The PDK used here is IHP SG13G2 with a modified .lib file: the timing, capacitance and power values were changed, while the .lef, .gds and wire RC files are unchanged. All results below are for the modified .lib, and differ from what the original PDK gives.

File: config.mk
export PLATFORM = ihp-sg13g2
export DESIGN_NAME = iter_divider
export DESIGN_NICKNAME = d
export VERILOG_FILES = /design/src/rtl/div_pkg.sv /design/src/rtl/div_step.sv /design/src/rtl/iter_divider.sv
export SDC_FILE = /design/constraint.sdc
export NUM_CORES = 1
export LEC_CHECK = 0
export ABC_CLOCK_PERIOD_IN_PS = 3600
export BUFFER_PORTS_ARGS = -buffer_cell sg13g2_buf_4
export CAP_MARGIN = 20
export CORE_MARGIN = 20
export CORE_UTILIZATION = 55
export CTS_CLUSTER_SIZE = 8
export DETAILED_ROUTE_END_ITERATION = 10
export LIB_FILES = /design/modified/sg13g2_stdcell_typ_1p20V_25C.lib
export PLACE_DENSITY_LB_ADDON = 0.08
export SETUP_SLACK_MARGIN = 0.1
export SLEW_MARGIN = 10
export SYNTH_ARGS = -nofsm -noshare
export SYNTH_HDL_FRONTEND = slang
export SYNTH_SLANG_ARGS = --single-unit
export TNS_END_PERCENT = 1
File: constraint.sdc
create_clock -name clk -period 3.6 [get_ports clk]
set_input_delay 0.18 -clock clk [delete_from_list [all_inputs] [get_ports clk]]
set_output_delay 0.18 -clock clk [all_outputs]
set_load 0.005 [all_outputs]
File: src/rtl/div_pkg.sv
// Shared types and sizing for the iterative HI/LO divider.
package div_pkg;

    typedef enum logic [1:0] {
        ST_IDLE = 2'd0,
        ST_RUN  = 2'd1,
        ST_FIX  = 2'd2,
        ST_DONE = 2'd3
    } div_state_t;

    localparam int DIV_WIDTH = 32;
    localparam int DIV_BPC   = 1;
    localparam int DIV_N     = DIV_WIDTH / DIV_BPC;

    // Iteration counter width; never collapses to zero bits when N == 1.
    function automatic int cnt_width(input int n);
        return (n > 1) ? $clog2(n) : 1;
    endfunction

    localparam int DIV_CNT_W = cnt_width(DIV_N);

endpackage

File: src/rtl/div_step.sv
// One combinational restoring-division step on a {rem, quo} pair.
module div_step
    import div_pkg::*;
#(
    parameter int WIDTH = DIV_WIDTH
) (
    input  logic [WIDTH-1:0] i_rem,
    input  logic [WIDTH-1:0] i_quo,
    input  logic [WIDTH-1:0] i_divisor,
    output logic [WIDTH-1:0] o_rem,
    output logic [WIDTH-1:0] o_quo
);

    logic [WIDTH:0] w_shifted;
    logic [WIDTH:0] w_trial;

    // rem < divisor on entry, so bit WIDTH of the trial is its sign.
    assign w_shifted = {i_rem, i_quo[WIDTH-1]};
    assign w_trial   = w_shifted - {1'b0, i_divisor};

    assign o_rem = w_trial[WIDTH] ? w_shifted[WIDTH-1:0] : w_trial[WIDTH-1:0];
    assign o_quo = {i_quo[WIDTH-2:0], ~w_trial[WIDTH]};

endmodule

File: src/rtl/iter_divider.sv
// Multi-cycle restoring divider for DIV/DIVU; result is {remainder, quotient}.
module iter_divider
    import div_pkg::*;
#(
    parameter int WIDTH = DIV_WIDTH,
    parameter int BPC   = DIV_BPC
) (
    input  logic               clk,
    input  logic               reset,
    input  logic               start,
    input  logic               isSigned,
    input  logic [WIDTH-1:0]   dataA,
    input  logic [WIDTH-1:0]   dataB,
    output logic               busy,
    output logic               done,
    output logic               divZero,
    output logic [2*WIDTH-1:0] dataOut
);

    localparam int N  = WIDTH / BPC;
    localparam int CW = cnt_width(N);

    div_state_t         r_state, w_next;
    logic [WIDTH-1:0]   r_rem, r_quo, r_div;
    logic [CW-1:0]      r_cnt;
    logic               r_negQ, r_negR, r_zero;
    logic               r_divZero;
    logic [2*WIDTH-1:0] r_dataOut;

    logic               w_aNeg, w_bNeg, w_bZero;
    logic [WIDTH-1:0]   w_absA, w_absB;
    logic [WIDTH-1:0]   w_rem [0:BPC];
    logic [WIDTH-1:0]   w_quo [0:BPC];

    assign w_aNeg  = isSigned & dataA[WIDTH-1];
    assign w_bNeg  = isSigned & dataB[WIDTH-1];
    assign w_absA  = w_aNeg ? -dataA : dataA;
    assign w_absB  = w_bNeg ? -dataB : dataB;
    assign w_bZero = (dataB == '0);

    assign w_rem[0] = r_rem;
    assign w_quo[0] = r_quo;

    for (genvar g = 0; g < BPC; g++) begin : g_step
        div_step #(.WIDTH(WIDTH)) u_step (
            .i_rem     (w_rem[g]),
            .i_quo     (w_quo[g]),
            .i_divisor (r_div),
            .o_rem     (w_rem[g+1]),
            .o_quo     (w_quo[g+1])
        );
    end

    always_ff @(posedge clk) begin
        if (reset) r_state <= ST_IDLE;
        else       r_state <= w_next;
    end

    always_comb begin
        w_next = r_state;
        busy   = 1'b0;
        done   = 1'b0;
        case (r_state)
            ST_IDLE: if (start) w_next = w_bZero ? ST_FIX : ST_RUN;
            ST_RUN: begin
                busy = 1'b1;
                if (r_cnt == '0) w_next = ST_FIX;
            end
            ST_FIX: begin
                busy   = 1'b1;
                w_next = ST_DONE;
            end
            ST_DONE: begin
                done   = 1'b1;
                w_next = ST_IDLE;
            end
            default: w_next = ST_IDLE;
        endcase
    end

    // Divide-by-zero preloads the final {dataA, all-ones} with no sign fix,
    // so FIX handles both paths identically.
    always_ff @(posedge clk) begin
        if (reset) begin
            r_rem     <= '0;
            r_quo     <= '0;
            r_div     <= '0;
            r_cnt     <= '0;
            r_negQ    <= 1'b0;
            r_negR    <= 1'b0;
            r_zero    <= 1'b0;
            r_divZero <= 1'b0;
            r_dataOut <= '0;
        end else begin
            case (r_state)
                ST_IDLE: if (start) begin
                    r_div <= w_absB;
                    r_cnt <= CW'(N - 1);
                    if (w_bZero) begin
                        r_rem  <= dataA;
                        r_quo  <= '1;
                        r_negQ <= 1'b0;
                        r_negR <= 1'b0;
                        r_zero <= 1'b1;
                    end else begin
                        r_rem  <= '0;
                        r_quo  <= w_absA;
                        r_negQ <= w_aNeg ^ w_bNeg;
                        r_negR <= w_aNeg;
                        r_zero <= 1'b0;
                    end
                end
                ST_RUN: begin
                    r_rem <= w_rem[BPC];
                    r_quo <= w_quo[BPC];
                    r_cnt <= r_cnt - CW'(1);
                end
                ST_FIX: begin
                    r_dataOut <= {(r_negR ? -r_rem : r_rem), (r_negQ ? -r_quo : r_quo)};
                    r_divZero <= r_zero;
                end
                default: ;
            endcase
        end
    end

    assign dataOut = r_dataOut;
    assign divZero = r_divZero;

endmodule
File: ihp-sg13g2_excerpts/config.mk
# Some lines of ihp-sg13g2/config.mk
# A value set with ?= is a default, which the design's own settings replace.
export DONT_USE_CELLS += \
sg13g2_lgcp_1 \
sg13g2_sighold \
sg13g2_slgcp_1 \
sg13g2_dfrbp_2
export MIN_ROUTING_LAYER    ?= Metal2
export MAX_ROUTING_LAYER    ?= Metal5
File: ihp-sg13g2_excerpts/tech.lef
# Some lines of ihp-sg13g2/lef/sg13g2_tech.lef
LAYER Metal2
  TYPE ROUTING ;
  DIRECTION VERTICAL ;
  PITCH 0.48 ;
  WIDTH 0.20 ;
END Metal2
LAYER Metal3
  TYPE ROUTING ;
  DIRECTION HORIZONTAL ;
  PITCH 0.42 ;
  WIDTH 0.20 ;
END Metal3
LAYER Metal4
  TYPE ROUTING ;
  DIRECTION VERTICAL ;
  PITCH 0.48 ;
  WIDTH 0.20 ;
END Metal4
LAYER Metal5
  TYPE ROUTING ;
  DIRECTION HORIZONTAL ;
  PITCH 0.42 ;
  WIDTH 0.20 ;
END Metal5
# Some lines of ihp-sg13g2/lef/sg13g2_stdcell.lef
SITE CoreSite
  CLASS CORE ;
  SIZE 0.48 BY 3.78 ;
END CoreSite
File: ihp-sg13g2_excerpts/setRC.tcl
# Some lines of ihp-sg13g2/setRC.tcl
# Resistance in kohm and capacitance in pF, per um of wire. Final timing uses extracted values instead.
set_layer_rc -layer Metal2 -resistance 2.53519E-03 -capacitance 1.69121E-04
set_layer_rc -layer Metal3 -resistance 1.54329E-03 -capacitance 1.82832E-04
set_layer_rc -layer Metal4 -resistance 6.31424E-04 -capacitance 1.66454E-04
set_layer_rc -layer Metal5 -resistance 6.84051E-04 -capacitance 8.57431E-05
set_wire_rc -signal -resistance 2.07259E-03 -capacitance 1.73072E-04
set_wire_rc -clock -resistance 2.48603E-03 -capacitance 1.44812E-04
File: ihp-sg13g2_excerpts/modified/cells.lib
/* modified .lib (not the original values) */
/* An excerpt, not the whole library; the values are the modified ones that the flow read. Cells:
   for some kinds of gate, the type with the most total area after synthesis (run 1). It also covers
   part of the worst setup path after layout (run 1). Some of that path's arcs have their delay
   table, with only the index points near the path's slews and loads. Of an arc's conditions, only
   those that set its delay on the path are kept. Further tables are examples, with their first few
   index points only. Other cells, attributes and tables are omitted. */
/* /design/modified/sg13g2_stdcell_typ_1p20V_25C.lib (modified) */
library (sg13g2_stdcell_typ_1p20V_25C) {
  delay_model : table_lookup;
  capacitive_load_unit (1,pf);
  leakage_power_unit : "1pW";
  time_unit : "1ns";
  voltage_unit : "1V";
  nom_voltage : 1.2;
  power_lut_template (POWER_7x7ds1) {
    variable_1 : input_transition_time;
    variable_2 : total_output_net_capacitance;
  }
  lu_table_template (TIMING_DELAY_7x7ds1) {
    variable_1 : input_net_transition;
    variable_2 : total_output_net_capacitance;
  }
  power_lut_template (passive_POWER_7x1ds1) {
    variable_1 : input_transition_time;
  }
  cell (sg13g2_a21oi_1) {
    area : 9.072;
    cell_leakage_power : 72.1205;
    pin (Y) {
      direction : "output";
      function : "!((A1*A2)+B1)";
      max_capacitance : 0.3;
    }
    pin (A1) {
      direction : "input";
      capacitance : 0.00283308;
    }
    pin (A2) {
      direction : "input";
      capacitance : 0.00286652;
    }
    pin (B1) {
      direction : "input";
      capacitance : 0.00270559;
    }
  }
  cell (sg13g2_a221oi_1) {
    area : 14.5152;
    pin (Y) {
      direction : "output";
      function : "!((A1*A2)+(B1*B2)+C1)";
      max_capacitance : 0.3;
      timing () {
        related_pin : "B1";
        timing_sense : negative_unate;
        timing_type : combinational;
        when : "(A1 * !A2 * B2 * !C1)";
        cell_fall (TIMING_DELAY_7x7ds1) {
          index_1 ("0.0186, 0.0966");
          index_2 ("0.001, 0.0234, 0.039");
          values ( \
            "0.0808867, 0.248761, 0.362809", \
            "0.136706, 0.323675, 0.438507" \
          );
        }
      }
    }
    pin (A1) {
      direction : "input";
      capacitance : 0.00278856;
    }
    pin (A2) {
      direction : "input";
      capacitance : 0.00282232;
    }
    pin (B1) {
      direction : "input";
      capacitance : 0.00274906;
    }
    pin (B2) {
      direction : "input";
      capacitance : 0.00283935;
    }
    pin (C1) {
      direction : "input";
      capacitance : 0.00268455;
    }
  }
  cell (sg13g2_and2_2) {
    area : 10.8864;
    pin (X) {
      direction : "output";
      function : "(A*B)";
      max_capacitance : 0.6;
      timing () {
        related_pin : "A";
        timing_sense : positive_unate;
        timing_type : combinational;
        cell_rise (TIMING_DELAY_7x7ds1) {
          index_1 ("0.0186, 0.0966, 0.174");
          index_2 ("0.001, 0.0468");
          values ( \
            "0.128867, 0.251054", \
            "0.185954, 0.309463", \
            "0.226813, 0.353311" \
          );
        }
      }
    }
    pin (A) {
      direction : "input";
      capacitance : 0.00241171;
    }
    pin (B) {
      direction : "input";
      capacitance : 0.00242556;
    }
  }
  cell (sg13g2_and4_1) {
    area : 14.5152;
    cell_leakage_power : 65.3209;
    pin (X) {
      direction : "output";
      function : "(A*B*C*D)";
      max_capacitance : 0.3;
    }
    pin (A) {
      direction : "input";
      capacitance : 0.00225128;
    }
    pin (B) {
      direction : "input";
      capacitance : 0.002371;
    }
    pin (C) {
      direction : "input";
      capacitance : 0.00236663;
    }
    pin (D) {
      direction : "input";
      capacitance : 0.00237419;
    }
  }
  cell (sg13g2_buf_1) {
    area : 7.2576;
    cell_leakage_power : 45.23;
    pin (X) {
      direction : "output";
      function : "A";
      max_capacitance : 0.3;
    }
    pin (A) {
      direction : "input";
      capacitance : 0.00228602;
    }
  }
  cell (sg13g2_buf_8) {
    area : 23.5872;
    pin (X) {
      direction : "output";
      function : "A";
      max_capacitance : 2.4;
      timing () {
        related_pin : "A";
        timing_sense : positive_unate;
        timing_type : combinational;
        cell_rise (TIMING_DELAY_7x7ds1) {
          index_1 ("0.0966, 0.174, 0.3294");
          index_2 ("0.001, 0.1872");
          values ( \
            "0.140518, 0.251543", \
            "0.177414, 0.291384", \
            "0.230766, 0.35143" \
          );
        }
      }
    }
    pin (A) {
      direction : "input";
      capacitance : 0.00865144;
    }
  }
  cell (sg13g2_dfrbpq_1) {
    area : 48.9888;
    cell_leakage_power : 239.943;
    pin (Q) {
      direction : "output";
      function : "IQ";
      max_capacitance : 0.3;
    }
    pin (CLK) {
      direction : "input";
      capacitance : 0.00288047;
      internal_power () {
        rise_power (passive_POWER_7x1ds1) {
          index_1 ("0.0186, 0.0966");
          values ( \
            "0.0058548, 0.00565007" \
          );
        }
      }
    }
    pin (D) {
      direction : "input";
      capacitance : 0.0014764;
    }
    pin (RESET_B) {
      direction : "input";
      capacitance : 0.00529013;
    }
    ff (IQ,IQN) {
      clear : "RESET_B'";
      clocked_on : "CLK";
      next_state : "D";
    }
  }
  cell (sg13g2_dfrbpq_2) {
    area : 50.8032;
    pin (Q) {
      direction : "output";
      function : "IQ";
      max_capacitance : 0.6;
      timing () {
        related_pin : "CLK";
        timing_sense : non_unate;
        timing_type : rising_edge;
        cell_fall (TIMING_DELAY_7x7ds1) {
          index_1 ("0.0186, 0.0966, 0.174");
          index_2 ("0.001, 0.0468");
          values ( \
            "0.263538, 0.362087", \
            "0.322909, 0.421345", \
            "0.362907, 0.461335" \
          );
        }
      }
    }
    pin (CLK) {
      direction : "input";
      capacitance : 0.00289022;
    }
    pin (D) {
      direction : "input";
      capacitance : 0.00148021;
    }
    pin (RESET_B) {
      direction : "input";
      capacitance : 0.00533595;
    }
    ff (IQ,IQN) {
      clear : "RESET_B'";
      clocked_on : "CLK";
      next_state : "D";
    }
  }
  cell (sg13g2_inv_1) {
    area : 5.4432;
    cell_leakage_power : 44.7323;
    pin (Y) {
      direction : "output";
      function : "!(A)";
      max_capacitance : 0.3;
      timing () {
        related_pin : "A";
        timing_sense : negative_unate;
        timing_type : combinational;
        cell_rise (TIMING_DELAY_7x7ds1) {
          index_1 ("0.0186, 0.0966, 0.174");
          index_2 ("0.001, 0.0234, 0.039");
          values ( \
            "0.0368108, 0.151965, 0.229365", \
            "0.0713018, 0.228008, 0.308492", \
            "0.0885321, 0.288244, 0.378114" \
          );
        }
      }
    }
    pin (A) {
      direction : "input";
      capacitance : 0.00344094;
    }
  }
  cell (sg13g2_nand2_1) {
    area : 7.2576;
    cell_leakage_power : 56.0595;
    pin (Y) {
      direction : "output";
      function : "!(A*B)";
      max_capacitance : 0.3;
    }
    pin (A) {
      direction : "input";
      capacitance : 0.00363627;
    }
    pin (B) {
      direction : "input";
      capacitance : 0.00375243;
    }
  }
  cell (sg13g2_nand2b_1) {
    area : 9.072;
    pin (Y) {
      direction : "output";
      function : "!(!A_N*B)";
      max_capacitance : 0.3;
      timing () {
        related_pin : "A_N";
        timing_sense : positive_unate;
        timing_type : combinational;
        cell_fall (TIMING_DELAY_7x7ds1) {
          index_1 ("0.0186, 0.0966");
          index_2 ("0.001, 0.0234");
          values ( \
            "0.0820719, 0.207879", \
            "0.124264, 0.250848" \
          );
        }
      }
    }
    pin (A_N) {
      direction : "input";
      capacitance : 0.00282515;
    }
    pin (B) {
      direction : "input";
      capacitance : 0.00381197;
    }
  }
  cell (sg13g2_nor2_1) {
    area : 7.2576;
    cell_leakage_power : 51.4126;
    pin (Y) {
      direction : "output";
      function : "!(A+B)";
      max_capacitance : 0.3;
      internal_power () {
        related_pin : "B";
        rise_power (POWER_7x7ds1) {
          index_1 ("0.0186, 0.0966");
          index_2 ("0.001, 0.0234");
          values ( \
            "0.00171762, 0.00203889", \
            "0.00165348, 0.00184412" \
          );
        }
      }
    }
    pin (A) {
      direction : "input";
      capacitance : 0.0040137;
    }
    pin (B) {
      direction : "input";
      capacitance : 0.00385316;
    }
  }
  cell (sg13g2_nor3_2) {
    area : 16.3296;
    pin (Y) {
      direction : "output";
      function : "!(A+B+C)";
      max_capacitance : 0.6;
      timing () {
        related_pin : "C";
        timing_sense : negative_unate;
        timing_type : combinational;
        cell_fall (TIMING_DELAY_7x7ds1) {
          index_1 ("0.0186, 0.0966");
          index_2 ("0.001, 0.0468, 0.078");
          values ( \
            "0.0300246, 0.102803, 0.150168", \
            "0.059445, 0.166402, 0.217667" \
          );
        }
      }
    }
    pin (A) {
      direction : "input";
      capacitance : 0.00760279;
    }
    pin (B) {
      direction : "input";
      capacitance : 0.00759238;
    }
    pin (C) {
      direction : "input";
      capacitance : 0.00735484;
    }
  }
  cell (sg13g2_o21ai_1) {
    area : 9.072;
    cell_leakage_power : 68.3856;
    pin (Y) {
      direction : "output";
      function : "!((A1+A2)*B1)";
      max_capacitance : 0.3;
      timing () {
        related_pin : "A1";
        timing_sense : negative_unate;
        timing_type : combinational;
        cell_fall (TIMING_DELAY_7x7ds1) {
          index_1 ("0.3294, 0.6408");
          index_2 ("0.001, 0.0234, 0.039");
          values ( \
            "0.142682, 0.325823, 0.422337", \
            "0.176118, 0.420426, 0.537432" \
          );
        }
      }
    }
    pin (A1) {
      direction : "input";
      capacitance : 0.00411329;
    }
    pin (A2) {
      direction : "input";
      capacitance : 0.00407553;
    }
    pin (B1) {
      direction : "input";
      capacitance : 0.00391575;
    }
  }
  cell (sg13g2_or2_1) {
    area : 9.072;
    cell_leakage_power : 65.4901;
    pin (X) {
      direction : "output";
      function : "(A+B)";
      max_capacitance : 0.3;
    }
    pin (A) {
      direction : "input";
      capacitance : 0.00249344;
    }
    pin (B) {
      direction : "input";
      capacitance : 0.00232009;
    }
  }
  cell (sg13g2_or4_1) {
    area : 14.5152;
    pin (X) {
      direction : "output";
      function : "(A+B+C+D)";
      max_capacitance : 0.3;
      timing () {
        related_pin : "D";
        timing_sense : positive_unate;
        timing_type : combinational;
        cell_rise (TIMING_DELAY_7x7ds1) {
          index_1 ("0.174, 0.3294, 0.6408");
          index_2 ("0.001, 0.0234, 0.039");
          values ( \
            "0.158026, 0.250155, 0.308502", \
            "0.202158, 0.298687, 0.356977", \
            "0.261433, 0.370404, 0.428272" \
          );
        }
      }
    }
    pin (A) {
      direction : "input";
      capacitance : 0.00261373;
    }
    pin (B) {
      direction : "input";
      capacitance : 0.00252212;
    }
    pin (C) {
      direction : "input";
      capacitance : 0.00248903;
    }
    pin (D) {
      direction : "input";
      capacitance : 0.00240611;
    }
  }
  cell (sg13g2_tiehi) {
    area : 7.2576;
    cell_leakage_power : 41.2269;
    pin (L_HI) {
      direction : "output";
      function : "1";
    }
  }
  cell (sg13g2_xnor2_1) {
    area : 14.5152;
    cell_leakage_power : 74.0115;
    pin (Y) {
      direction : "output";
      function : "!(A^B)";
      max_capacitance : 0.3;
      timing () {
        related_pin : "A";
        timing_sense : non_unate;
        timing_type : combinational;
        cell_rise (TIMING_DELAY_7x7ds1) {
          index_1 ("0.0186, 0.0966, 0.174");
          index_2 ("0.001, 0.0234, 0.039");
          values ( \
            "0.0930173, 0.31877, 0.472553", \
            "0.140114, 0.373777, 0.528183", \
            "0.169371, 0.421288, 0.577028" \
          );
        }
      }
      internal_power () {
        related_pin : "B";
        rise_power (POWER_7x7ds1) {
          index_1 ("0.0186, 0.0966");
          index_2 ("0.001, 0.0234, 0.039");
          values ( \
            "0.00381824, 0.00380237, 0.00371574", \
            "0.00365639, 0.00373206, 0.00371367" \
          );
        }
      }
    }
    pin (A) {
      direction : "input";
      capacitance : 0.00528448;
    }
    pin (B) {
      direction : "input";
      capacitance : 0.00478301;
    }
  }
}
(results with the modified .lib)
== Use of the excerpt's cells after synthesis (run 1) ==
Instances and area
  dfrbpq_1: count 171, area of all instances 8377.1 µm²
  xnor2_1: count 114, area of all instances 1654.7 µm²
  nor2_1: count 211, area of all instances 1531.4 µm²
  o21ai_1: count 164, area of all instances 1487.8 µm²
  a21oi_1: count 159, area of all instances 1442.4 µm²
  buf_1: count 166, area of all instances 1204.8 µm²
  nand2_1: count 147, area of all instances 1066.9 µm²
  a221oi_1: count 38, area of all instances 551.6 µm²
  nand2b_1: count 49, area of all instances 444.5 µm²
  buf_8: count 15, area of all instances 353.8 µm²
  inv_1: count 57, area of all instances 310.3 µm²
  and4_1: count 19, area of all instances 275.8 µm²
  or2_1: count 23, area of all instances 208.7 µm²
  or4_1: count 9, area of all instances 130.6 µm²
  tiehi: count 1, area of all instances 7.3 µm²
  types not in the excerpt (19): count 409, area of all instances 4601.9 µm²
  total: count 1752, area of all instances 23649.5 µm²

== Slew, load and delay along the final worst setup path (run 1) ==
Loads are pin plus wire capacitance. Wire resistance can move a delay away from a plain table lookup.
Start of the path
  path type: reg2reg
  launch clock arrival: 0.6077 ns
Arcs
  dfrbpq_2: pins CLK -> Q, edges rise -> fall, input wire delay 0.0000 ns, slew at the input 0.0457 ns, fanout 4, load capacitance 0.0129 pF, cell delay 0.3098 ns, output arrival 0.9175 ns
  nand2b_1: pins A_N -> Y, edges fall -> fall, input wire delay 0.0001 ns, slew at the input 0.0522 ns, fanout 2, load capacitance 0.0066 pF, cell delay 0.1318 ns, output arrival 1.0494 ns
  a221oi_1: pins B2 -> Y, edges fall -> rise, input wire delay 0.0000 ns, slew at the input 0.0747 ns, fanout 3, load capacitance 0.0137 pF, cell delay 0.4280 ns, output arrival 1.4774 ns
  o21ai_1: pins A1 -> Y, edges rise -> fall, input wire delay 0.0001 ns, slew at the input 0.4223 ns, fanout 2, load capacitance 0.0100 pF, cell delay 0.2337 ns, output arrival 1.7112 ns
  a21oi_2: pins A2 -> Y, edges fall -> rise, input wire delay 0.0001 ns, slew at the input 0.1564 ns, fanout 2, load capacitance 0.0152 pF, cell delay 0.2431 ns, output arrival 1.9544 ns
  or4_1: pins D -> X, edges rise -> rise, input wire delay 0.0004 ns, slew at the input 0.1796 ns, fanout 2, load capacitance 0.0119 pF, cell delay 0.2044 ns, output arrival 2.1592 ns
  and2_2: pins A -> X, edges rise -> rise, input wire delay 0.0003 ns, slew at the input 0.0811 ns, fanout 5, load capacitance 0.0267 pF, cell delay 0.2435 ns, output arrival 2.4030 ns
  buf_8: pins A -> X, edges rise -> rise, input wire delay 0.0004 ns, slew at the input 0.1176 ns, fanout 3, load capacitance 0.0185 pF, cell delay 0.1610 ns, output arrival 2.5644 ns
  nor3_2: pins C -> Y, edges rise -> fall, input wire delay 0.0003 ns, slew at the input 0.0407 ns, fanout 1, load capacitance 0.0031 pF, cell delay 0.0421 ns, output arrival 2.6067 ns
  or4_1: pins C -> X, edges fall -> fall, input wire delay 0.0000 ns, slew at the input 0.1234 ns, fanout 3, load capacitance 0.0220 pF, cell delay 0.3767 ns, output arrival 2.9835 ns
  a21oi_2: pins A1 -> Y, edges fall -> rise, input wire delay 0.0002 ns, slew at the input 0.1462 ns, fanout 4, load capacitance 0.0267 pF, cell delay 0.2851 ns, output arrival 3.2688 ns
  buf_8: pins A -> X, edges rise -> rise, input wire delay 0.0007 ns, slew at the input 0.2552 ns, fanout 5, load capacitance 0.0360 pF, cell delay 0.2272 ns, output arrival 3.4966 ns
  a221oi_1: pins B1 -> Y, edges rise -> fall, input wire delay 0.0009 ns, slew at the input 0.0611 ns, fanout 1, load capacitance 0.0068 pF, cell delay 0.1570 ns, output arrival 3.6546 ns
  a221oi_1: pins B1 -> Y, edges fall -> rise, input wire delay 0.0001 ns, slew at the input 0.2106 ns, fanout 1, load capacitance 0.0112 pF, cell delay 0.4367 ns, output arrival 4.0913 ns
End of the path
  arrival: 4.0915 ns
  data required time: 3.8624 ns
  setup slack: -0.2291 ns

(results with the modified .lib)
==> flow_metrics.tcl, run 1 <==
set metrics [dict create \
    relSlewSlack_pct 74.9 \
    yosys.area.top_type "dfrbpq_1" \
    timing.hold.ws_ns 0.0250 \
    die_w_um 247 \
    dr_wl_metal4_um 2720 \
    grt_pass1_wl_um 86900 \
    syn_area_um2 23700 \
    route.metal3.wl_um 24500 \
    synth_top_area_share_pct 35.4 \
    p_int_uw 3210 \
    drive_above_1_share_pct 13.4 \
    gp_congestion 0.509 \
    worstPathMaxFanout 5 \
    min_path_type "input port to flop" \
    min_period_ns 3.83 \
    port_buffers 134 \
    worstSetupEndpointType "flop" \
    finClkSkew_ns 0.0105 \
    p_leak_uw 0.610 \
    wirelength_um 55200 \
    post_drt_wl_per_cell_um 25.0 \
    ff2ff_path_depth 13 \
    tritoncts "done" \
    synth_warnings 1 \
    clk_latency_ns 0.61 \
    drc_errors 0 \
    setup_viol 23 \
    whs_path_depth 4 \
    worstSetupPathType "flop to flop" \
    pwr-share-comb_pct 38.0 \
    p_sw_uw 2240 \
    grt_max_degree 17 \
    clock_power_share_pct 30.8 \
    final_antenna_net_count 0 \
    vias_per_cell 5.92 \
    setup_ws_ns -0.229 \
    cts.path.max_buffers 3 \
    start_util_pct 56.0 \
    grt_util_all_layers_pct 11.9 \
    synth_seq_cells 171 \
    syn_to_final_growth_pct 23.6 \
    routedLengthmetal2_um 27900 \
    diodes 0 \
    avgSynthCellArea_um2 13.5 \
    io_pins 135 \
    drv_fanout 1 \
    hold_viol 0 \
    die_h_um 247 \
    synth_cell_types 34 \
    clockRootBuffer "buf_8" \
    tightest_slew_ns 0.629 \
    p_per_area_nw_per_um2 186 \
    numCtsBuffers 49 \
    rows 54 \
    nWellTaps 0 \
    timing.setup.tns_ns -2.17 \
    crit_required_ns 3.86 \
    cts_sinks 171 \
    yosysSeqAreaShare_pct 35.4 \
    fin_crit_sh_pct 106 \
    grt_pass1_vias 13300 \
    synth_ff_type "dfrbpq_1" \
    yosys-top-cells-area "dfrbpq_1 35%, xnor2_1 7.0%, nor2_1 6.5%" \
    dr.pass1.iters 5 \
    coreArea_um2 42200 \
    swShare_pct 41.1 \
    violations "max-fanout violations, negative setup slack" \
    antenna_found_initial 1 \
    dp_hpwl_um 44000 \
    die_area_um2 61200 \
    max_freq_mhz 261 \
    drv_slew 0 \
    gr-total-overflow 0 \
    cp.arrival_ns 4.09 \
    status "finished, violations left" \
    final_util_pct 69.2 \
    nNetsFinal 2264 \
    clkTransAtPathRegs_ns 0.05 \
    ir_drop_v 0.00361 \
    rsz0062_at_grt "yes" \
    vias 13100 \
    drv_cap 0 \
    drt_iter0_markers 769 \
    htree_levels 5 \
    power_frac_seq_pct 31.2 \
    postSynthCellCount 1752 \
    worstSetupStartpointType "flop" \
]
==> routing by layer <==
layer   up-vias  GRT usage (%)  share of wire (%)
Metal5        -              0              0.062
Metal2     5874           29.2                 51
Metal3      463           19.1                 44
Metal4        7          0.463                4.9
Metal1     6719              -                  -
==> timing repair <==
action	4_1_cts	5_1_grt
pin swaps	32	37
endpoints found under the setup margin	37	60
setup buffers	32	2
hold endpoints to repair	28	0
hold buffers	28	0
cloned	0	0
resized for setup	20	36
==> final cells by class <==
| cell class | count | area [um^2] |
|---|---|---|
| Fill cell | 2147 | 13000 |
| Inverter | 60 | 348 |
| Tie cell | 171 | 1240 |
| Sequential cell | 171 | 8390 |
| Timing Repair Buffer | 469 | 4900 |
| Multi-Input combinational cell | 1274 | 12800 |
| Clock buffer | 60 | 1600 |
==> layout by cell type, fill, tap and decap left out, types with 8 or more instances in the layout <==
master	instances
buf_8	44
dlygate4sd3_1	28
and2_1	17
inv_1	54
nor2b_1	38
or3_1	11
buf_4	140
tiehi	171
and3_1	8
a21o_1	11
nand3b_1	9
nand4_1	9
buf_16	16
dfrbpq_1	164
nor2_1	211
nand3_1	23
and4_1	18
a21oi_1	151
nor4_2	23
a21oi_2	13
buf_2	35
or4_1	9
o21ai_1	164
nor4_1	20
nand2_1	146
a22oi_1	33
buf_1	266
xnor2_1	114
or2_1	23
xor2_1	37
a221oi_1	38
nand2b_1	49
nor3_1	88
==> cells by family after synthesis <==
logic type,after synthesis,share of synthesized area (%)
buffers and inverters,306,11.5
AO/OA/AOI/OAI,410,17.1
other,1,0.0307
AND/OR/NAND/NOR,713,26.7
XOR/XNOR,151,9.27
flip-flops,171,35.4
==> synthesized netlist by cell type, types with 11 or more instances <==
master and instances:
nand3_1 23, and4_1 19, a21o_1 11, buf_2 30
and2_1 18, nor2_1 211, nand2_1 147, or2_1 23
a22oi_1 33, nor4_2 13, dfrbpq_1 171, or3_1 11
o21ai_1 164, xnor2_1 114, nand2b_1 49, buf_1 166
xor2_1 37, inv_1 57, nor4_1 30, buf_8 15
a21oi_1 159, a221oi_1 38, nor3_1 92, nor2b_1 42
buf_4 34
==> registers in the layout (all words and copies together) (netlist names) <==
name,count
r_rem,32
divZero,1
r_div,32
r_negQ,1
dataOut,64
r_state,2
r_quo,32
r_negR,1
r_cnt,5
r_zero,1
==> path summary, 6_finish.rpt <==
check / startpoint / to / slack (ns)
worst max-delay path: r_div[1] / r_rem[1] / -0.23
worst min-delay path: dataB[14] / r_div[14] / 0.03
worst max register to register: r_div[1] / r_rem[1] / -0.23
worst min register to register: dataOut[28] / dataOut[28] / 0.46
==> power by group through the flow <==
| stage | Clock [uW] | Sequential (uW) | Combinational [uW] |
|---|---|---|---|
| global placement | 0 | 1700 | 1850 |
| detailed placement | 0 | 1710 | 1900 |
| floorplan | 0 | 1600 | 1460 |
| global route | 1780 | 1720 | 2300 |
| finish | 1680 | 1700 | 2070 |
| CTS | 1690 | 1700 | 1980 |
==> critical path: stages (launching register included) <==
cell      delay, ns
dfrbpq_2       0.31
nand2b_1       0.13
a221oi_1       0.43
o21ai_1        0.23
a21oi_2        0.24
or4_1          0.20
and2_2         0.24
buf_8          0.16
nor3_2         0.04
or4_1          0.38
a21oi_2        0.29
buf_8          0.23
a221oi_1       0.16
a221oi_1       0.44
==> per-stage QoR <==
stage	total power (uW)	cell area (um^2)	worst slack, ns	cells
floorplan	3050	24900	-0.0600	1922
global placement	3560	26700	-0.155	2088
detailed placement	3620	26700	-0.263	2088
CTS	5370	29100	-0.194	2208
global route	5810	29200	-0.435	2205
finish	5450	29200	-0.229	2205
Power figures use the tool's default switching activity.
==> run 2: changes to the inputs <==
--- a/config.mk
+++ b/config.mk
@@ -5,7 +5,7 @@
 export SDC_FILE = /design/constraint.sdc
 export NUM_CORES = 1
 export LEC_CHECK = 0
-export ABC_CLOCK_PERIOD_IN_PS = 3600
+export ABC_CLOCK_PERIOD_IN_PS = 3300
 export BUFFER_PORTS_ARGS = -buffer_cell sg13g2_buf_4
 export CAP_MARGIN = 20
 export CORE_MARGIN = 20
@@ -18,5 +18,6 @@
 export SLEW_MARGIN = 10
 export SYNTH_ARGS = -nofsm -noshare
 export SYNTH_HDL_FRONTEND = slang
+export SYNTH_HIERARCHICAL = 1
 export SYNTH_SLANG_ARGS = --single-unit
 export TNS_END_PERCENT = 1
==> constraint.sdc (replaced) <==
create_clock -name clk -period 3.3 [get_ports clk]
set_input_delay 0.165 -clock clk [delete_from_list [all_inputs] [get_ports clk]]
set_output_delay 0.165 -clock clk [all_outputs]
set_load 0.005 [all_outputs]
(results with the modified .lib)
==> run 2 against run 1 <==
Net effect: clock power is 11% higher; via count up 36%; cell area up 19%; combinational power is 14% higher; global-route usage is 2.9 points higher; synthesized cell count increased by 19%; the run still ends with max-fanout violations, negative setup slack unresolved; non-clock buffer count up 206.
==> flow_metrics.tcl, run 2 <==
set metrics [dict create \
    avgSynthCellArea_um2 13.1 \
    crit_top_cell "a221oi_1" \
    worstSetupEndpointType "flop" \
    placed_area_um2 32000 \
    antenna_found_initial 0 \
    coreArea_um2 48800 \
    wirelength_um 78600 \
    drv_fanout 1 \
    fin_crit_sh_pct 149 \
    die_h_um 263 \
    dp_hpwl_um 62400 \
    vias_per_cell 6.45 \
    worstSetupPathType "flop to flop" \
    use_metal3_pct 23.7 \
    p_leak_uw 0.676 \
    synth_commonest_cells "204 x nand2_1, 200 x buf_1, 176 x o21ai_1" \
    top_usage_layer "Metal2" \
    yosys-top-cells-area "dfrbpq_1 31%, o21ai_1 5.8%, nand2_1 5.4%" \
    drt_iter0_markers 1499 \
    rows 58 \
    relSlewSlack_pct 76.7 \
    nWellTaps 0 \
    start_util_pct 56.0 \
    path_delay_family "compound AO/OA/AOI/OAI gates" \
    setup_viol 33 \
    clock_power_share_pct 31.0 \
    crit_chain "inv_2, a221oi_1, nand2b_1, a221oi_1, buf_2, or4_1, a21o_2, a221oi_1, or3_2, a21o_2, buf_1, buf_2, buf_1, and4_1, nor4_2, nand4_1, a22oi_1, a21oi_2" \
    die_w_um 263 \
    yosysSeqAreaShare_pct 30.6 \
    cts_sinks 171 \
    grt_pass1_wl_um 120000 \
    clk_latency_ns 0.62 \
    synth_ff_type "dfrbpq_1" \
    dp_slack_ns -1.55 \
    syn_to_final_growth_pct 27.3 \
    drc_errors 0 \
    timing.setup.tns_ns -49.38 \
    gr-usage-metal2_pct 35.1 \
    grt_max_degree 17 \
    synth_warnings 4 \
    mostFrequentLayoutCells "428 x buf_1, 203 x nand2_1, 176 x o21ai_1, 173 x nor2_1, 171 x tiehi" \
    min_period_ns 4.93 \
    fin_area_um2 34800 \
    drive_above_1_share_pct 13.5 \
    crit_buf_inv 5 \
    setup_ws_ns -1.63 \
    max_freq_mhz 203 \
    crit_required_ns 3.67 \
    max_stage_delay_ns 0.45 \
    clockRootBuffer "buf_8" \
    synth_cell_types 42 \
    hold_viol 0 \
    cp.arrival_ns 5.30 \
    vias 17800 \
    routedLengthmetal2_um 35900 \
    tritoncts "done" \
    ir_drop_v 0.00594 \
    htree_levels 5 \
    drv_cap 0 \
    p_per_area_nw_per_um2 173 \
    use_metal4_pct 1.86 \
    violations "max-fanout violations, negative setup slack" \
    cts.path.max_buffers 3 \
    p_int_uw 3520 \
    grt_pass1_vias 17400 \
    yosys.area.top_type "dfrbpq_1" \
    worstPathMaxFanout 5 \
    gp_congestion 0.549 \
    diodes 0 \
    post_drt_wl_per_cell_um 28.5 \
    slowest_stage "a221oi_1" \
    postSynthCellCount 2091 \
    nNetsFinal 2814 \
    swShare_pct 41.7 \
    yosysMostFrequentCell "nand2_1" \
    dr.pass1.iters 5 \
    drv_slew 0 \
    gr-total-overflow 0 \
    largest_register_ffs 64 \
    rsz0062_at_grt "yes" \
    numCtsBuffers 49 \
    port_buffers 134 \
    final_antenna_net_count 0 \
    clkTransAtPathRegs_ns 0.05 \
    worstSetupStartpointType "flop" \
    io_pins 135 \
    dr_wl_metal4_um 6960 \
    tightest_slew_ns 0.585 \
    synth_top_area_share_pct 30.6 \
    synth_seq_cells 171 \
    layout_commonest_cell "buf_1" \
    p_sw_uw 2510 \
    power_frac_seq_pct 29.6 \
    status "finished, violations left" \
    die_area_um2 69200 \
    finClkSkew_ns 0.0169 \
    pwr-share-comb_pct 39.3 \
    route.metal3.wl_um 35300 \
    grt_util_all_layers_pct 14.9 \
    syn_area_um2 27400 \
    min_path_type "input port to flop" \
]
## run 2: changes by cell type after synthesis, sizes merged, moves of 23 or more
cell,change
nand4,+58
nand2,+87
nand3,+52
mux2,+36
nor4,+32
xnor2,-27
a21o,+23
nor2,-35
a21oi,+33
## run 2: logic make-up (layout without fill, tap and decap cells)
group | Yosys count | after routing | synth area share, %
AO/OA/AOI/OAI | 516 | 516 | 19.8
XOR/XNOR | 132 | 132 | 7.00
buffers and inverters | 315 | 810 | 9.33
flip-flops | 171 | 171 | 30.6
multiplexers | 37 | 37 | 2.53
other | 1 | 171 | 0.0265
AND/OR/NAND/NOR | 919 | 919 | 30.7
## run 2: per-stage QoR
stage | instances | hold WS [ns] | utilization, % | power [uW]
floorplan | 2261 | 0.336 | - | 3160
global placement | 2611 | 0.444 | 65.5 | 3900
detailed placement | 2611 | 0.451 | 65.5 | 3970
CTS | 2742 | 0.00345 | 71.0 | 5950
global route | 2756 | 0.00137 | 71.3 | 6360
finish | 2756 | 0.0293 | 71.3 | 6030
## run 2: routing by layer
metal / up-vias / share of wire (%)
Metal4: 32 / 8.9
Metal2: 8202 / 46
Metal3: 924 / 45
Metal5: - / 0.59
Metal1: 8625 / -
## run 2: layout make-up
class / count / area (um^2)
Clock buffer: 61 / 1610
Fill cell: 2423 / 14000
Timing Repair Buffer: 675 / 6660
Sequential cell: 171 / 8380
Inverter: 74 / 408
Multi-Input combinational cell: 1604 / 16500
Tie cell: 171 / 1240
## run 2: repair_timing
item	CTS	global route
endpoints found under the hold margin	53	5
setup buffers	30	12
gates resized for setup	25	13
hold buffers	40	5
endpoints found under the setup margin	33	33
pin swaps	45	51
## run 2: power by group through the flow
stage          Clock (uW)  Sequential, uW  Combinational [uW]
2_1_floorplan           0            1750                1410
3_3_place_gp            0            1800                2100
3_5_place_dp            0            1800                2170
4_1_cts              1870            1780                2290
5_1_grt              1960            1800                2600
6_report             1870            1790                2370
## run 2: worst paths after layout
path | from | slack, ns | cells after the start | to
min | dataB[4] | 0.03 | 4 | r_div[4]
max reg2reg | r_rem[4] | -1.63 | 18 | r_rem[1]
max | r_rem[4] | -1.63 | 18 | r_rem[1]
min reg2reg | dataOut[23] | 0.47 | 2 | dataOut[23]
## run 2: worst reg2reg max path, delay by kind of cell (launching register included)
kind / cells / stage delay [ns]
AND/OR/NAND/NOR: 6 / 1.24
AO/OA/AOI/OAI: 7 / 2.24
flip-flops: 1 / 0.39
buffers and inverters: 5 / 0.82
==> run 3: changes to the inputs <==
--- a/config.mk
+++ b/config.mk
@@ -13,7 +13,8 @@
 export CTS_CLUSTER_SIZE = 8
 export DETAILED_ROUTE_END_ITERATION = 10
 export LIB_FILES = /design/modified/sg13g2_stdcell_typ_1p20V_25C.lib
-export PLACE_DENSITY_LB_ADDON = 0.08
+export PLACE_DENSITY = 0.79
+export RECOVER_POWER = 100
 export SETUP_SLACK_MARGIN = 0.1
 export SLEW_MARGIN = 10
 export SYNTH_ARGS = -nofsm -noshare
(results with the modified .lib)
==> run 3 against run 2 <==
Net effect: sequential power is essentially flat; via count grew 4.1%; flip-flop and latch count did not move; fmax up 2.2%; the flow still finishes with violations (max-fanout violations, negative setup slack); worst hold slack improved by 0.031 ns; combinational power about the same; cell area shrank 0.41%; total power fell by 0.25%; global-route usage increased by 0.10 points; largest power group unchanged; register-to-register slack gained 0.11 ns; highest routed layer unchanged.
==> flow_metrics.tcl, run 3 (synthesis gave the netlist of run 2 again) <==
set metrics [dict create \
    status "finished, violations left" \
    violations "max-fanout violations, negative setup slack" \
    dr_wl_metal4_um 9910 \
    drv_fanout 1 \
    p_leak_uw 0.696 \
    nNetsFinal 2812 \
    min_period_ns 4.82 \
    dp_hpwl_um 61600 \
    p_per_area_nw_per_um2 173 \
    tightest_slew_ns 0.917 \
    gp_congestion 0.545 \
    max_freq_mhz 207 \
    drc_errors 0 \
    worstSetupPathType "flop to flop" \
    mostFrequentLayoutCells "440 x buf_1, 204 x nand2_1, 176 x o21ai_1, 175 x nor2_1, 171 x tiehi" \
    drt_iter0_markers 1663 \
    grt_max_degree 17 \
    syn_to_final_growth_pct 26.8 \
    drv_slew 0 \
    dr.pass1.iters 5 \
    grt_pass1_wl_um 121000 \
    gr-total-overflow 0 \
    grt_util_all_layers_pct 15.0 \
    post_drt_wl_per_cell_um 29.1 \
    fin_cells 2754 \
    relSlewSlack_pct 63.4 \
    ir_drop_v 0.00387 \
    worstPathMaxFanout 5 \
    holdPathEnd "r_div[10]" \
    antenna_found_initial 0 \
    timing.setup.tns_ns -46.24 \
    cp.arrival_ns 5.21 \
    start_util_pct 56.0 \
    io_pins 135 \
    port_buffers 134 \
    htree_levels 5 \
    r2r_setup_slack_ns -1.52 \
    nWellTaps 0 \
    setup_ws_ns -1.52 \
    worstSetupEndpointType "flop" \
    crit_required_ns 3.69 \
    min_path_type "input port to flop" \
    tritoncts "done" \
    rr_startpoint "r_rem[2]" \
    ff2ff_path_depth 20 \
    rsz0062_at_grt "yes" \
    drive_above_1_share_pct 10.3 \
    final_util_pct 71.0 \
    hp-start "dataB[10]" \
    die_h_um 263 \
    fin_crit_sh_pct 146 \
    hold_viol 0 \
    layout_commonest_cell "buf_1" \
    setup_viol 35 \
    cts.path.max_buffers 3 \
    rows 58 \
    final_antenna_net_count 0 \
    clk_latency_ns 0.63 \
    diodes 0 \
    cts_sinks 171 \
    timing.hold.ws_ns 0.0598 \
    placed_cells 2630 \
    vias 18500 \
    coreArea_um2 48800 \
    whs_path_depth 3 \
    die_area_um2 69200 \
    clkTransAtPathRegs_ns 0.06 \
    grt_pass1_vias 17300 \
    vias_per_cell 6.72 \
    placed_area_um2 32200 \
    finClkSkew_ns 0.0433 \
    wirelength_um 80300 \
    clockRootBuffer "buf_8" \
    r2r-end "r_rem[12]" \
    drv_cap 0 \
    fin_area_um2 34700 \
    largest_register_ffs 64 \
    numCtsBuffers 49 \
    routedLengthmetal2_um 36100 \
    worstSetupStartpointType "flop" \
    die_w_um 263 \
    route.metal3.wl_um 33800 \
]
[run 3: worst max path at each step]
stage | start | end | depth (start not counted)
final | r_rem[2] | r_rem[12] | 20
after detailed placement | r_div[0] | r_rem[1] | 17
after global placement | r_div[0] | r_rem[1] | 17
after global routing | r_rem[2] | r_rem[17] | 17
after floorplan | r_div[0] | r_rem[26] | 18
after CTS | r_div[0] | r_rem[23] | 18
[run 3: final cells by class]
cell class / instances / area [um^2]
tie cells: 171 / 1240
repair buffers: 673 / 6600
flip-flops and latches: 171 / 8380
clock inverters: 1 / 5.44
clock buffers: 60 / 1600
inverters: 74 / 406
fillers: 2290 / 14100
multi-input cells: 1604 / 16500
[run 3: critical path, stage by stage, from the launching register on]
cell      delay, ns
dfrbpq_2       0.36
inv_2          0.09
a221oi_1       0.33
buf_1          0.21
buf_1          0.13
buf_1          0.12
buf_1          0.11
buf_1          0.11
buf_1          0.13
a221oi_1       0.24
o21ai_1        0.26
and3_1         0.32
a21o_1         0.29
a21oi_1        0.20
nor2_1         0.13
xnor2_1        0.47
nor4_1         0.17
mux2_1         0.19
or4_1          0.31
a22oi_1        0.21
a21oi_2        0.18
[run 3: where the power goes]
group          internal [uW]  total (uW)  switching [uW]
combinational            760        2350            1590
sequential              1630        1790             152
clock                   1090        1880             790
[run 3: stage by stage]
stage          setup WS (ns)  power [uW]
3_3_place_gp           -1.24        3870
3_5_place_dp           -1.41        3960
5_1_grt                -1.81        6320
6_report               -1.52        6010
4_1_cts                -1.33        5910
2_1_floorplan         -0.973        3160
[run 3: per-layer routing]
layer	vias up	track usage, %	part of all wire [%]
Metal1	8625	-	-
Metal2	8465	37.1	45
Metal3	1384	22.4	42
Metal4	44	1.99	12
Metal5	-	0.120	0.64
[run 3: what timing repair did]
| item | 4_1_cts | 5_1_grt |
|---|---|---|
| gates resized for setup | 23 | 9 |
| hold buffers | 39 | 0 |
| hold endpoints to repair | 43 | 0 |
| pin swaps | 43 | 16 |
| setup endpoints to repair | 33 | 34 |
| setup buffers | 25 | 0 |
